===== src/rtl/pipeline_hazard_ctrl_if.sv =====
// Purpose : bundles every hazard-control signal between the 5-stage datapath and the stall/flush controller.
// Latency : wires only; nothing is registered here.
// Backpressure: none; stalls are expressed through the PC_Write/IFtoID_Write/EXtoMEM_Hold enables.
// Ports   : master = controller (drives enables, PCSrc, dmem_req, status); slave = datapath side.
interface pipeline_hazard_ctrl_if #(
    parameter int CNT_W = 16
);
    // Hazard sources from the datapath
    logic [4:0]       ID_Rs;
    logic [4:0]       ID_Rt;
    logic             EX_MemRead;
    logic [4:0]       EX_WriteReg;
    logic             MEM_Branch;
    logic             MEM_zero;
    logic             MEM_Jump;
    logic             MEM_MemRead;
    logic             MEM_MemWrite;
    logic             dmem_ready;

    // Pipeline sequencing controls
    logic             PC_Write;
    logic             IFtoID_Write;
    logic             IFtoID_Flush;
    logic             IDtoEX_Bubble;
    logic             EXtoMEM_Hold;
    logic             EXtoMEM_Bubble;
    logic             MEMtoWB_Bubble;
    logic [1:0]       PCSrc;
    logic             dmem_req;
    logic             mem_error;
    logic [CNT_W-1:0] stall_cycles;

    modport master (
        input  ID_Rs, ID_Rt, EX_MemRead, EX_WriteReg,
        input  MEM_Branch, MEM_zero, MEM_Jump, MEM_MemRead, MEM_MemWrite, dmem_ready,
        output PC_Write, IFtoID_Write, IFtoID_Flush, IDtoEX_Bubble,
        output EXtoMEM_Hold, EXtoMEM_Bubble, MEMtoWB_Bubble, PCSrc,
        output dmem_req, mem_error, stall_cycles
    );

    modport slave (
        output ID_Rs, ID_Rt, EX_MemRead, EX_WriteReg,
        output MEM_Branch, MEM_zero, MEM_Jump, MEM_MemRead, MEM_MemWrite, dmem_ready,
        input  PC_Write, IFtoID_Write, IFtoID_Flush, IDtoEX_Bubble,
        input  EXtoMEM_Hold, EXtoMEM_Bubble, MEMtoWB_Bubble, PCSrc,
        input  dmem_req, mem_error, stall_cycles
    );
endinterface


===== src/rtl/pipeline_hazard_ctrl.sv =====
// Purpose : stall/flush controller for the 5-stage MIPS pipeline (load-use, branch/jump, multi-cycle dmem wait).
// Latency : all controls combinational from current state and inputs; FSM/counters update on posedge clk.
// Backpressure: dmem not ready freezes the whole pipe; timeout lands in a sticky ERROR freeze left only by reset.
// Ports   : clk, rst (async active-low), hz (pipeline_hazard_ctrl_if.master: hazard inputs in, enables/status out).
module pipeline_hazard_ctrl #(
    parameter int MEM_TIMEOUT = 15,
    parameter int CNT_W       = 16
) (
    input  logic                   clk,
    input  logic                   rst,
    pipeline_hazard_ctrl_if.master hz
);

    typedef enum logic [1:0] {
        S_RUN      = 2'd0,
        S_MEM_WAIT = 2'd1,
        S_ERROR    = 2'd2
    } state_e;

    localparam logic [7:0]       TIMEOUT = 8'(MEM_TIMEOUT);
    localparam logic [CNT_W-1:0] CNT_ONE = {{(CNT_W-1){1'b0}}, 1'b1};

    state_e           state_q, state_d;
    logic [7:0]       wait_cnt_q, wait_cnt_d;
    logic             mem_error_q, mem_error_d;
    logic [CNT_W-1:0] stall_q, stall_d;

    logic mem_access;
    logic req;
    logic freeze;
    logic taken;
    logic redirect;
    logic load_use;

    // Hazard decode shared by next-state and output logic
    always_comb begin
        mem_access = hz.MEM_MemRead | hz.MEM_MemWrite;
        req        = mem_access & (state_q != S_ERROR);
        // ERROR behaves as a permanent freeze without a memory request
        freeze     = (req & ~hz.dmem_ready) | (state_q == S_ERROR);
        taken      = hz.MEM_Branch & hz.MEM_zero;
        redirect   = taken | hz.MEM_Jump;
        load_use   = hz.EX_MemRead & (hz.EX_WriteReg != 5'd0) &
                     ((hz.EX_WriteReg == hz.ID_Rs) | (hz.EX_WriteReg == hz.ID_Rt));
    end

    // State register
    always_ff @(posedge clk or negedge rst) begin
        if (!rst) begin
            state_q     <= S_RUN;
            wait_cnt_q  <= 8'd0;
            mem_error_q <= 1'b0;
            stall_q     <= '0;
        end else begin
            state_q     <= state_d;
            wait_cnt_q  <= wait_cnt_d;
            mem_error_q <= mem_error_d;
            stall_q     <= stall_d;
        end
    end

    // Next-state logic
    always_comb begin
        state_d     = state_q;
        wait_cnt_d  = wait_cnt_q;
        mem_error_d = mem_error_q;
        stall_d     = stall_q;

        // Full-freeze cycles only; saturate rather than wrap
        if (freeze && (stall_q != {CNT_W{1'b1}})) begin
            stall_d = stall_q + CNT_ONE;
        end

        case (state_q)
            S_RUN: begin
                if (freeze) begin
                    state_d    = S_MEM_WAIT;
                    wait_cnt_d = 8'd1;
                end
            end
            S_MEM_WAIT: begin
                if (!freeze) begin
                    // Access completed (or request withdrawn): resolve normally this cycle
                    state_d    = S_RUN;
                    wait_cnt_d = 8'd0;
                end else if (wait_cnt_q >= TIMEOUT) begin
                    state_d     = S_ERROR;
                    mem_error_d = 1'b1;
                end else begin
                    wait_cnt_d = wait_cnt_q + 8'd1;
                end
            end
            S_ERROR: begin
                mem_error_d = 1'b1;
            end
            default: begin
                state_d    = S_RUN;
                wait_cnt_d = 8'd0;
            end
        endcase
    end

    // Output logic
    always_comb begin
        hz.PC_Write       = 1'b1;
        hz.IFtoID_Write   = 1'b1;
        hz.IFtoID_Flush   = 1'b0;
        hz.IDtoEX_Bubble  = 1'b0;
        hz.EXtoMEM_Hold   = 1'b0;
        hz.EXtoMEM_Bubble = 1'b0;
        hz.MEMtoWB_Bubble = 1'b0;
        hz.PCSrc          = 2'b00;
        hz.dmem_req       = req;

        if (!rst) begin
            // Asynchronous override: pipe disabled and drained while reset is held
            hz.PC_Write       = 1'b0;
            hz.IFtoID_Write   = 1'b0;
            hz.IFtoID_Flush   = 1'b1;
            hz.IDtoEX_Bubble  = 1'b1;
            hz.EXtoMEM_Bubble = 1'b1;
            hz.MEMtoWB_Bubble = 1'b1;
            hz.dmem_req       = 1'b0;
        end else if (freeze) begin
            // Branch/jump in MEM is deliberately left unresolved until the access completes
            hz.PC_Write       = 1'b0;
            hz.IFtoID_Write   = 1'b0;
            hz.EXtoMEM_Hold   = 1'b1;
            hz.MEMtoWB_Bubble = 1'b1;
        end else if (redirect) begin
            hz.PCSrc          = hz.MEM_Jump ? 2'b10 : 2'b01;
            hz.IFtoID_Flush   = 1'b1;
            hz.IDtoEX_Bubble  = 1'b1;
            hz.EXtoMEM_Bubble = 1'b1;
        end else if (load_use) begin
            hz.PC_Write       = 1'b0;
            hz.IFtoID_Write   = 1'b0;
            hz.IDtoEX_Bubble  = 1'b1;
        end
    end

    assign hz.mem_error    = mem_error_q;
    assign hz.stall_cycles = stall_q;

endmodule

===== src/flat_wrapper.sv =====
// flat-port wrapper written by rule: the top's interface ports become plain ports
module pipeline_hazard_ctrl_flat 
#(
    parameter int MEM_TIMEOUT = 15,
    parameter int CNT_W       = 16
)
  (clk, rst, hz_ID_Rs, hz_ID_Rt, hz_EX_MemRead, hz_EX_WriteReg, hz_MEM_Branch, hz_MEM_zero, hz_MEM_Jump, hz_MEM_MemRead, hz_MEM_MemWrite, hz_dmem_ready, hz_PC_Write, hz_IFtoID_Write, hz_IFtoID_Flush, hz_IDtoEX_Bubble, hz_EXtoMEM_Hold, hz_EXtoMEM_Bubble, hz_MEMtoWB_Bubble, hz_PCSrc, hz_dmem_req, hz_mem_error, hz_stall_cycles);
  pipeline_hazard_ctrl_if #(.CNT_W(CNT_W)) hz_i ();
  input  logic clk;
  input  logic rst;
  input wire logic [$bits(hz_i.ID_Rs)-1:0] hz_ID_Rs;
  input wire logic [$bits(hz_i.ID_Rt)-1:0] hz_ID_Rt;
  input wire logic [$bits(hz_i.EX_MemRead)-1:0] hz_EX_MemRead;
  input wire logic [$bits(hz_i.EX_WriteReg)-1:0] hz_EX_WriteReg;
  input wire logic [$bits(hz_i.MEM_Branch)-1:0] hz_MEM_Branch;
  input wire logic [$bits(hz_i.MEM_zero)-1:0] hz_MEM_zero;
  input wire logic [$bits(hz_i.MEM_Jump)-1:0] hz_MEM_Jump;
  input wire logic [$bits(hz_i.MEM_MemRead)-1:0] hz_MEM_MemRead;
  input wire logic [$bits(hz_i.MEM_MemWrite)-1:0] hz_MEM_MemWrite;
  input wire logic [$bits(hz_i.dmem_ready)-1:0] hz_dmem_ready;
  output wire logic [$bits(hz_i.PC_Write)-1:0] hz_PC_Write;
  output wire logic [$bits(hz_i.IFtoID_Write)-1:0] hz_IFtoID_Write;
  output wire logic [$bits(hz_i.IFtoID_Flush)-1:0] hz_IFtoID_Flush;
  output wire logic [$bits(hz_i.IDtoEX_Bubble)-1:0] hz_IDtoEX_Bubble;
  output wire logic [$bits(hz_i.EXtoMEM_Hold)-1:0] hz_EXtoMEM_Hold;
  output wire logic [$bits(hz_i.EXtoMEM_Bubble)-1:0] hz_EXtoMEM_Bubble;
  output wire logic [$bits(hz_i.MEMtoWB_Bubble)-1:0] hz_MEMtoWB_Bubble;
  output wire logic [$bits(hz_i.PCSrc)-1:0] hz_PCSrc;
  output wire logic [$bits(hz_i.dmem_req)-1:0] hz_dmem_req;
  output wire logic [$bits(hz_i.mem_error)-1:0] hz_mem_error;
  output wire logic [$bits(hz_i.stall_cycles)-1:0] hz_stall_cycles;
  assign hz_i.ID_Rs = hz_ID_Rs;
  assign hz_i.ID_Rt = hz_ID_Rt;
  assign hz_i.EX_MemRead = hz_EX_MemRead;
  assign hz_i.EX_WriteReg = hz_EX_WriteReg;
  assign hz_i.MEM_Branch = hz_MEM_Branch;
  assign hz_i.MEM_zero = hz_MEM_zero;
  assign hz_i.MEM_Jump = hz_MEM_Jump;
  assign hz_i.MEM_MemRead = hz_MEM_MemRead;
  assign hz_i.MEM_MemWrite = hz_MEM_MemWrite;
  assign hz_i.dmem_ready = hz_dmem_ready;
  assign hz_PC_Write = hz_i.PC_Write;
  assign hz_IFtoID_Write = hz_i.IFtoID_Write;
  assign hz_IFtoID_Flush = hz_i.IFtoID_Flush;
  assign hz_IDtoEX_Bubble = hz_i.IDtoEX_Bubble;
  assign hz_EXtoMEM_Hold = hz_i.EXtoMEM_Hold;
  assign hz_EXtoMEM_Bubble = hz_i.EXtoMEM_Bubble;
  assign hz_MEMtoWB_Bubble = hz_i.MEMtoWB_Bubble;
  assign hz_PCSrc = hz_i.PCSrc;
  assign hz_dmem_req = hz_i.dmem_req;
  assign hz_mem_error = hz_i.mem_error;
  assign hz_stall_cycles = hz_i.stall_cycles;
  pipeline_hazard_ctrl #(.MEM_TIMEOUT(MEM_TIMEOUT), .CNT_W(CNT_W)) u_core (.clk(clk), .rst(rst), .hz(hz_i));
endmodule

===== config.mk =====
export PLATFORM = ihp-sg13g2
export DESIGN_NAME = pipeline_hazard_ctrl_flat
export DESIGN_NICKNAME = d
export VERILOG_FILES = /design/src/rtl/pipeline_hazard_ctrl_if.sv /design/src/rtl/pipeline_hazard_ctrl.sv /design/src/flat_wrapper.sv
export SDC_FILE = /design/constraint.sdc
export NUM_CORES = 1
export LEC_CHECK = 0
export ABC_AREA = 1
export CORE_UTILIZATION = 45
export DETAILED_ROUTE_END_ITERATION = 10
export DONT_BUFFER_PORTS = 1
export SLEW_MARGIN = 40
export SYNTH_ARGS = -nofsm -noshare
export SYNTH_HDL_FRONTEND = slang
export SYNTH_SLANG_ARGS = --single-unit

===== constraint.sdc =====
create_clock -name clk -period 1.6 [get_ports clk]
set_input_delay 0.16 -clock clk [delete_from_list [all_inputs] [get_ports clk]]
set_output_delay 0.16 -clock clk [all_outputs]
set_load 0.02 [all_outputs]

==> results.toml, run 1 <==
[routing]
route.layer.metal2.wl_um = 2850
dr_total_vias = 1328
drt_first_pass_iters = 4
ant_nets = 0
dr_wl_metal4_um = 113
detail_route.drc_violations = 0
dr.first_iter.drc_count = 51
post_drt_via_cell_ratio = 6.01
routed_wirelength_um = 5250
metal3RoutedLength_um = 2280
wl_per_cell_um = 23.8

[setup_path]
data_required_time_at_the_worst_endpoint_ns = 1.68
timing.reg2reg.setup_slack_ns = 0.07
slowest_stage = "dfrbpq_2"
crit_path_start_kind = "flip-flop"
r2r.worst_path.cells = 12
cpPeakStageDelay_ns = 0.20
critical_path.reg2reg.startpoint = "u_core.hz.stall_cycles[1]"
critical_path_arrival_ns = 1.60
worstPathMaxFanout = 6
crit_path_cell_trace = "nand2_2 > nor3_2 > nand4_1 > nor3_2 > nand3_1 > nor3_2 > nand3_1 > buf_1 > nand2_2 > buf_8 > nand2_1 > nand2_1"
critical_path.reg2reg.endpoint = "u_core.hz.stall_cycles[12]"
cpMostUsedCell = "nor3_2"
kind_of_capture_point_of_the_worst_setup_path = "flip-flop"
setup.worst_path.class = "flip-flop to flip-flop"

[synthesis]
synth-seq-cells = 27
netlist-cell-type-count = 25
post-synth-top-area-cell = "dfrbpq_1"
post_synth_inst_count = 194
ys_dominant_reg_cell = "dfrbpq_1"
yosys.area.top_type_share_pct = 46.8
synth_comb_area_leader = "simple AND/OR/NAND/NOR gates"
synth_xor_xnor_area_share_pct = 6.68
syn_area_um2 = 2830
synth_simple_gate_area_share_pct = 32.2
synth_warnings = 1
seq_area_frac_synth_pct = 46.8
syn-num-nets = 218
synthesized_area_fraction_occupied_by_ao_oa_aoi_and_oai_cells_pct = 7.32
synth_area_per_cell_um2 = 14.6
yosys-mux-area-fraction_pct = 0
synth_top_cells_by_area = "dfrbpq_1 47%, nand2_1 6.9%, nand3_1 6.1%"

[die]
core_region_area_um2 = 5950
die-width_um = 114
tap_cell_count = 0
num_io_pins = 51
placement_rows = 20
dieHeight_um = 114
die_area_um2 = 13000
start_util_pct = 47.5

[sta]
fanout_violations = 0
timing.slew.headroom_pct = 85.0
rsz0062_at_grt = "true"
layout_min_cycle_time_ns = 1.53
period_share_pct = 95.4
final_max_slew_viol_count = 0
actual_slew_at_the_worst_max_slew_pin_ns = 0.376
worst_clock_skew_ns = 0.00329
achievable-frequency_ghz = 0.655
setup_viol_count_final = 0
hold_violations = 0

[cells_and_area]
register_area_um2 = 1330
finish.instance_area_um2 = 3120
final.fill_count = 359
final_nets = 244
n_antenna_cell = 0
multiInputGateArea_um2 = 1330
post-route-util_pct = 52.4
layout-drive-gt1-share_pct = 15.8
area.growth.synth_to_final_pct = 10.3

[clocking]
clk_transition_reported_paths_ns = 0.05
post_cts_hold_buffers = 0
cts-root-to-sink-buffers = 2
count_of_h_tree_levels_built_during_cts = 2
tritoncts = "done"
cts_made_buffers = 5
clock_tree.root_cell = "buf_4"
cts_sinks = 27
clkLatencyLatePin_ns = 0.19

[pwr]
cellPowerDensity_nw_per_um2 = 510
leakage_power_total_nw = 188
ir_worst_vdd_mv = 3.71

[grt]
grt.overflow.total = 0
first_global_vias = 1344
grt_antenna_before_repair = 0
pin_count_of_the_biggest_net_entering_global_routing = 30
grtUsageTotal_pct = 5.62
grt_first_pass_wirelength_um = 8180

[placed_design]
buffer_ports.inserted = 0
hpwl_after_detailed_placement_um = 4120
gp_congestion = 0.545
placement.cell_area_um2 = 2930

[min_path]
hold_path.class = "input pin to async pin"

[status]
status = "complete, no violations"

[flow_run]
drv_cap = 0
worst max-delay path, delay by kind of cell (launching register included):
family	cells	cell delay (ns)
buf+inv	2	0.20
flops	1	0.20
simple gates	10	1.00
power breakdown:
part | switching, W | internal (W)
registers | 0.0000351 | 0.00101
logic | 0.000170 | 0.000105
clock network | 0.000144 | 0.000132
total | 0.000349 | 0.00124
cell families (layout without fill, tap and decap cells):
family,after synthesis,in the layout
and+or+nand+nor,102,102
buffers and inverters,31,58
DFF,27,27
AOI/OAI and AO/OA,21,21
xor gates and xnor gates,13,13
worst max path at each step:
| stage | start | to | cells after the start |
|---|---|---|---|
| 2_1_floorplan | u_core.hz.stall_cycles[0] | u_core.hz.stall_cycles[5] | 11 |
| 3_3_place_gp | u_core.hz.stall_cycles[0] | u_core.hz.stall_cycles[4] | 11 |
| 3_5_place_dp | u_core.hz.stall_cycles[0] | u_core.hz.stall_cycles[1] | 11 |
| 4_1_cts | u_core.hz.stall_cycles[0] | u_core.hz.stall_cycles[11] | 12 |
| 5_1_grt | u_core.hz.stall_cycles[1] | u_core.hz.stall_cycles[9] | 12 |
| 6_report | u_core.hz.stall_cycles[1] | u_core.hz.stall_cycles[12] | 12 |
Yosys cell counts (all sizes together) (3+ instances only):
library cell	n
buf	5
a22oi	3
nand2b	4
nor2	12
inv	26
xnor2	7
nor3	10
nand3	19
xor2	6
a21oi	10
nor2b	11
o21ai	6
nand2	39
dfrbpq	27
sequential cells by signal, summed over array words and instances (netlist names):
register,cells
u_core.hz.mem_error,1
u_core.hz.stall_cycles,16
u_core.state_q,2
u_core.wait_cnt_q,8
final cells by class:
type	instances	area share (%)
Sequential cell	27	42.7
Clock buffer	7	2.79
Multi-Input combinational cell	136	42.7
Clock inverter	1	0.175
Inverter	26	4.54
Timing Repair Buffer	24	7.10
metrics by stage:
step	total power, W	TNS [ns]	hold slack (ns)	setup WS (ns)	std cells
final	0.00159	0	0.0626	0.0730	221
after global placement	0.00131	0	0.265	0.119	208
after detailed placement	0.00131	0	0.268	0.0105	208
after global routing	0.00165	-0.699	0.0523	-0.0596	221
after floorplan	0.00125	-2.18	0.257	-0.182	194
after CTS	0.00158	0	0.0653	0.00226	217
per-layer routing:
| metal | up-vias | track usage [%] | share of wire [%] |
|---|---|---|---|
| Metal1 | 702 | - | - |
| Metal2 | 588 | 13.7 | 54 |
| Metal3 | 34 | 9.10 | 43 |
| Metal4 | 4 | 0.222 | 2.2 |
| Metal5 | - | 0 | 0.11 |
timing repair:
| action | CTS | global route |
|---|---|---|
| gates resized for setup | 0 | 13 |
| hold endpoints to repair | 0 | 0 |
| pin swaps | 2 | 6 |
| cloned | 0 | 0 |
| endpoints found under the setup margin | 5 | 16 |
| setup buffers | 1 | 4 |
layout by cell type, fill, tap and decap left out, drive strengths merged, types with 6 or more instances in the layout:
cell	synthesis	routed
nor2b	11	11
xor2	6	6
nor2	12	12
nand2	39	39
dfrbpq	27	27
o21ai	6	6
a21oi	10	10
inv	26	27
xnor2	7	7
nor3	10	10
nand3	19	19
buf	5	31
No activity file was read; power rests on OpenSTA's default activity.
==> inputs of run 2 (changes only) <==
==> constraint.sdc (replaced) <==
create_clock -name clk -period 1.6 [get_ports clk]
set_input_delay 0.08 -clock clk [delete_from_list [all_inputs] [get_ports clk]]
set_output_delay 0.08 -clock clk [all_outputs]
set_load 0.02 [all_outputs]
==> results.toml, run 2 (same netlist as run 1, synthesis figures left out) <==
[grt]
pin_count_of_the_biggest_net_entering_global_routing = 20
grt_antenna_before_repair = 0
grt.overflow.total = 0
first_global_vias = 1356
grt_first_pass_wirelength_um = 8260
grtUsageTotal_pct = 5.70
grt.metal3_usage_pct = 9.21
metal4_demand_to_capacity_share_in_global_routing_pct = 0.222
grt_util_metal2_pct = 13.9
globalRoute.busiestLayer = "Metal2"

[setup_path]
setup.worst_path.class = "flip-flop to flip-flop"
critical_path_arrival_ns = 1.60
crit_start = "u_core.hz.stall_cycles[1]"
r2r.worst_path.cells = 12
worstPathMaxFanout = 6
data_required_time_at_the_worst_endpoint_ns = 1.68
crit_path_start_kind = "flip-flop"
critical_path.reg2reg.startpoint = "u_core.hz.stall_cycles[1]"
kind_of_capture_point_of_the_worst_setup_path = "flip-flop"

[clocking]
clock_tree.root_cell = "buf_4"
cts_sinks = 27
count_of_h_tree_levels_built_during_cts = 2
tritoncts = "done"
cts-root-to-sink-buffers = 2
clkLatencyLatePin_ns = 0.19
clk_transition_reported_paths_ns = 0.05
cts_made_buffers = 5

[sta]
actual_slew_at_the_worst_max_slew_pin_ns = 0.376
layout_min_cycle_time_ns = 1.52
achievable-frequency_ghz = 0.656
setup_viol_count_final = 0
period_share_pct = 95.3
final_max_slew_viol_count = 0
rsz0062_at_grt = "true"
hold_violations = 0
fanout_violations = 0
fin_worst_setup_slack_ns = 0.0750
worst_clock_skew_ns = 0.00182
timing.slew.headroom_pct = 85.0

[cells_and_area]
layout-drive-gt1-share_pct = 15.5
largest_reg_flops = 16
n_antenna_cell = 0
final.fill_count = 360
area.growth.synth_to_final_pct = 12.3
layout.cells.most_common = "inv_1"
finish.instance_area_um2 = 3170
most-common-layout-cells = "27 x inv_1, 25 x buf_1, 23 x dfrbpq_1"
register_area_um2 = 1330
final_nets = 249
multiInputGateArea_um2 = 1330

[min_path]
hold_path.class = "input pin to flip-flop"
min_delay_path_depth = 4
min_from = "hz_dmem_ready"

[pwr]
power_frac_clock_pct = 17.1
leakage_power_total_nw = 184
cell_internal_pwr_w = 0.00124
cellPowerDensity_nw_per_um2 = 505
ir_worst_vdd_mv = 3.84
share_comb_of_total_power_pct = 17.9
swShare_pct = 22.3
power_share_of_the_sequential_group_pct = 65.0
switching_power_w = 0.000358

[placed_design]
placement.cell_area_um2 = 2930
gp_congestion = 0.545
buffer_ports.inserted = 0
hpwl_after_detailed_placement_um = 4120
preCtsSetupSlack_ns = 0.0105

[routing]
drt_first_pass_iters = 4
post_drt_via_cell_ratio = 5.96
dr.first_iter.drc_count = 48
dr_total_vias = 1346
routed_wirelength_um = 5440
detail_route.drc_violations = 0
ant_nets = 0
wl_per_cell_um = 24.1

[die]
placement_rows = 20
core_region_area_um2 = 5950
tap_cell_count = 0
die-width_um = 114
dieHeight_um = 114
start_util_pct = 47.5
die_area_um2 = 13000
num_io_pins = 51

[status]
status = "complete, no violations"

[flow_run]
drv_cap = 0
==> run 2: what timing repair did <==
action	in CTS	in global routing
resized for setup	0	13
pin swaps	2	6
endpoints found under the setup margin	5	16
hold endpoints to repair	19	0
hold buffers	2	0
setup buffers	1	4
gates cloned	0	0
==> run 2: final cells by class <==
cell class	count	area share, %
Clock buffer	7	2.75
Clock inverter	1	0.172
Inverter	26	4.46
Multi-Input combinational cell	136	42.0
Sequential cell	27	41.9
Timing Repair Buffer	29	8.70
==> run 2: power groups by stage <==
stage	clock network, W	registers, W	logic [W]
5_1_grt	0.000306	0.00105	0.000316
3_5_place_dp	0	0.00105	0.000257
6_report	0.000274	0.00104	0.000288
3_3_place_gp	0	0.00105	0.000252
4_1_cts	0.000283	0.00104	0.000270
2_1_floorplan	0	0.00110	0.000147
==> run 2: per-layer routing <==
layer   wire length, um  up-vias
Metal4              122        4
Metal5                6        -
Metal2             2940      593
Metal3             2370       37
Metal1                -      712
==> run 2: stage by stage <==
stage / util, % / std cells / total power, W / hold slack, ns / TNS, ns
detailed placement: 49.2 / 208 / 0.00131 / 0.192 / 0
finish: 53.3 / 226 / 0.00160 / 0.139 / 0
floorplan: - / 194 / 0.00125 / 0.177 / -2.18
global route: 53.3 / 226 / 0.00167 / 0.156 / -0.698
CTS: 51.4 / 219 / 0.00159 / 0.131 / 0
global placement: 49.2 / 208 / 0.00131 / 0.193 / 0
==> run 2: worst paths after layout <==
path	slack (ns)	to
min	0.14	u_core.state_q[0]
min in group asynchronous	0.52	u_core.wait_cnt_q[4]
max	0.08	u_core.hz.stall_cycles[12]
min reg2reg	0.28	u_core.wait_cnt_q[4]
max in group asynchronous	0.78	u_core.hz.stall_cycles[12]
max reg2reg	0.08	u_core.hz.stall_cycles[12]
==> run 2: worst max-delay path, stage by stage (launching register included) <==
cell and delay, ns:
dfrbpq_2 0.20, nand2_2 0.07, nor3_2 0.12, nand4_1 0.18, nor3_2 0.12, nand3_1 0.14, nor3_2 0.10, nand3_1 0.13
buf_1 0.10, nand2_2 0.05, buf_8 0.10, nand2_1 0.05, nand2_1 0.04
==> inputs of run 3 (changes only) <==
- SETUP_SLACK_MARGIN: unset -> 0.5
==> results.toml, run 3 (same netlist as run 1, synthesis figures left out) <==
[status]
status = "complete, no violations"

[clocking]
clock_tree.root_cell = "buf_4"
tritoncts = "done"
cts_made_buffers = 5
count_of_h_tree_levels_built_during_cts = 2
clk_transition_reported_paths_ns = 0.05
cts-root-to-sink-buffers = 2
clkLatencyLatePin_ns = 0.20
cts_sinks = 27

[cells_and_area]
largest_reg_flops = 16
final_nets = 285
post-route-util_pct = 60.5
n_antenna_cell = 0
layout-drive-gt1-share_pct = 25.4
area.growth.synth_to_final_pct = 27.4
layout.cells.most_common = "buf_1"
final.fill_count = 320
most-common-layout-cells = "52 x buf_1, 23 x inv_1, 21 x nand2_1"

[pwr]
power_share_of_the_sequential_group_pct = 62.2
cell_internal_pwr_w = 0.00128
leakage_power_total_nw = 167
total_power_w = 0.00168
power_frac_clock_pct = 15.8
ir_worst_vdd_mv = 3.30
swShare_pct = 23.9
switching_power_w = 0.000400
cellPowerDensity_nw_per_um2 = 466
share_comb_of_total_power_pct = 22.1

[sta]
period_share_pct = 97.6
worst_clock_skew_ns = 0.00232
final_max_slew_viol_count = 0
fin_setup_tns_ns = 0
layout_min_cycle_time_ns = 1.56
rsz0062_at_grt = "true"
timing.slew.headroom_pct = 85.7
hold_violations = 0
hold_ws_ns = 0.194
achievable-frequency_ghz = 0.640
setup_viol_count_final = 0
fanout_violations = 0
actual_slew_at_the_worst_max_slew_pin_ns = 0.358

[placed_design]
gp_congestion = 0.599
buffer_ports.inserted = 0
hpwl_after_detailed_placement_um = 4140

[die]
num_io_pins = 51
dieHeight_um = 114
die-width_um = 114
core_region_area_um2 = 5950
placement_rows = 20
start_util_pct = 47.5
die_area_um2 = 13000
tap_cell_count = 0

[grt]
globalRoute.busiestLayer = "Metal2"
pin_count_of_the_biggest_net_entering_global_routing = 28
grt_util_metal2_pct = 17.9
grt_first_pass_wirelength_um = 9260
grtUsageTotal_pct = 6.52
grt_antenna_before_repair = 0
first_global_vias = 1418
grt.overflow.total = 0
metal4_demand_to_capacity_share_in_global_routing_pct = 0
grt.metal3_usage_pct = 9.24

[setup_path]
worstPathMaxFanout = 2
critical_path_arrival_ns = 1.65
data_required_time_at_the_worst_endpoint_ns = 1.68
setup.worst_path.class = "flip-flop to flip-flop"
kind_of_capture_point_of_the_worst_setup_path = "flip-flop"
crit_path_start_kind = "flip-flop"
r2r.worst_path.cells = 17

[routing]
wl_per_cell_um = 24.5
detail_route.drc_violations = 0
route.layer.metal2.wl_um = 3550
post_drt_via_cell_ratio = 5.78
dr_wl_metal4_um = 211
dr.first_iter.drc_count = 98
ant_nets = 0
metal3RoutedLength_um = 2620
drt_first_pass_iters = 4
dr_total_vias = 1504
routed_wirelength_um = 6380

[min_path]
min_delay_path_depth = 4
hold_path.class = "input pin to flip-flop"

[flow_run]
drv_cap = 0
[run 3: changes by cell type in the layout (fill, tap and decap cells not counted), sizes merged]
cell         change
buf             +35
dlygate4sd3      -1
[run 3: power groups by stage]
stage | Clock, W | Combinational [W] | Sequential (W)
after floorplan | 0 | 0.000148 | 0.00110
after global placement | 0 | 0.000253 | 0.00105
after CTS | 0.000271 | 0.000320 | 0.00104
final | 0.000264 | 0.000370 | 0.00104
after global routing | 0.000296 | 0.000405 | 0.00105
after detailed placement | 0 | 0.000261 | 0.00105
[run 3: timing repair]
item                       4_1_cts  5_1_grt
hold endpoints to repair        27        0
pin swaps                       24        9
setup endpoints to repair       30       30
hold buffers                     1        0
resized for setup               17       28
setup buffers                   26       15
[run 3: final timing paths]
check | startpoint | endpoint | slack, ns
worst max-delay path | u_core.hz.stall_cycles[1] | u_core.hz.stall_cycles[3] | 0.04
min in group asynchronous | rst | u_core.hz.stall_cycles[4] | 0.68
worst min register to register | u_core.wait_cnt_q[7] | u_core.wait_cnt_q[7] | 0.28
worst min-delay path | hz_dmem_ready | u_core.state_q[0] | 0.19
max in group asynchronous | rst | u_core.hz.stall_cycles[10] | 0.80
worst max register to register | u_core.hz.stall_cycles[1] | u_core.hz.stall_cycles[3] | 0.04
[run 3: per-stage QoR]
step,std cells,area (um^2),setup slack [ns]
after floorplan,194,2840,-0.182
after global placement,207,2940,0.0975
after detailed placement,207,2940,0.00885
after CTS,240,3310,0.159
after global routing,260,3600,-0.0592
final,260,3600,0.0384
[run 3: per-layer routing]
metal	vias up	share of wire, %
Metal2	678	56
Metal5	-	0
Metal4	0	3.3
Metal1	779	-
Metal3	47	41
[run 3: layout make-up]
type	count	area, um^2	share of cell area, %
sequential	27	1340	37.1
timing repair buffer	65	619	17.2
inverter	26	156	4.34
multi-input combinational	136	1410	39.2
clock buffer	5	72.6	2.02
clock inverter	1	5.44	0.151
[run 3: worst max-delay path: stages (launching register included)]
cell,delay [ns]
dfrbpq_2,0.20
nand2_2,0.06
buf_1,0.07
buf_1,0.06
buf_1,0.06
buf_1,0.07
buf_1,0.07
buf_1,0.07
buf_1,0.06
buf_1,0.06
buf_1,0.06
buf_1,0.06
buf_1,0.07
buf_2,0.08
o21ai_1,0.12
nor2b_1,0.13
nand3_1,0.09
nand2_1,0.05
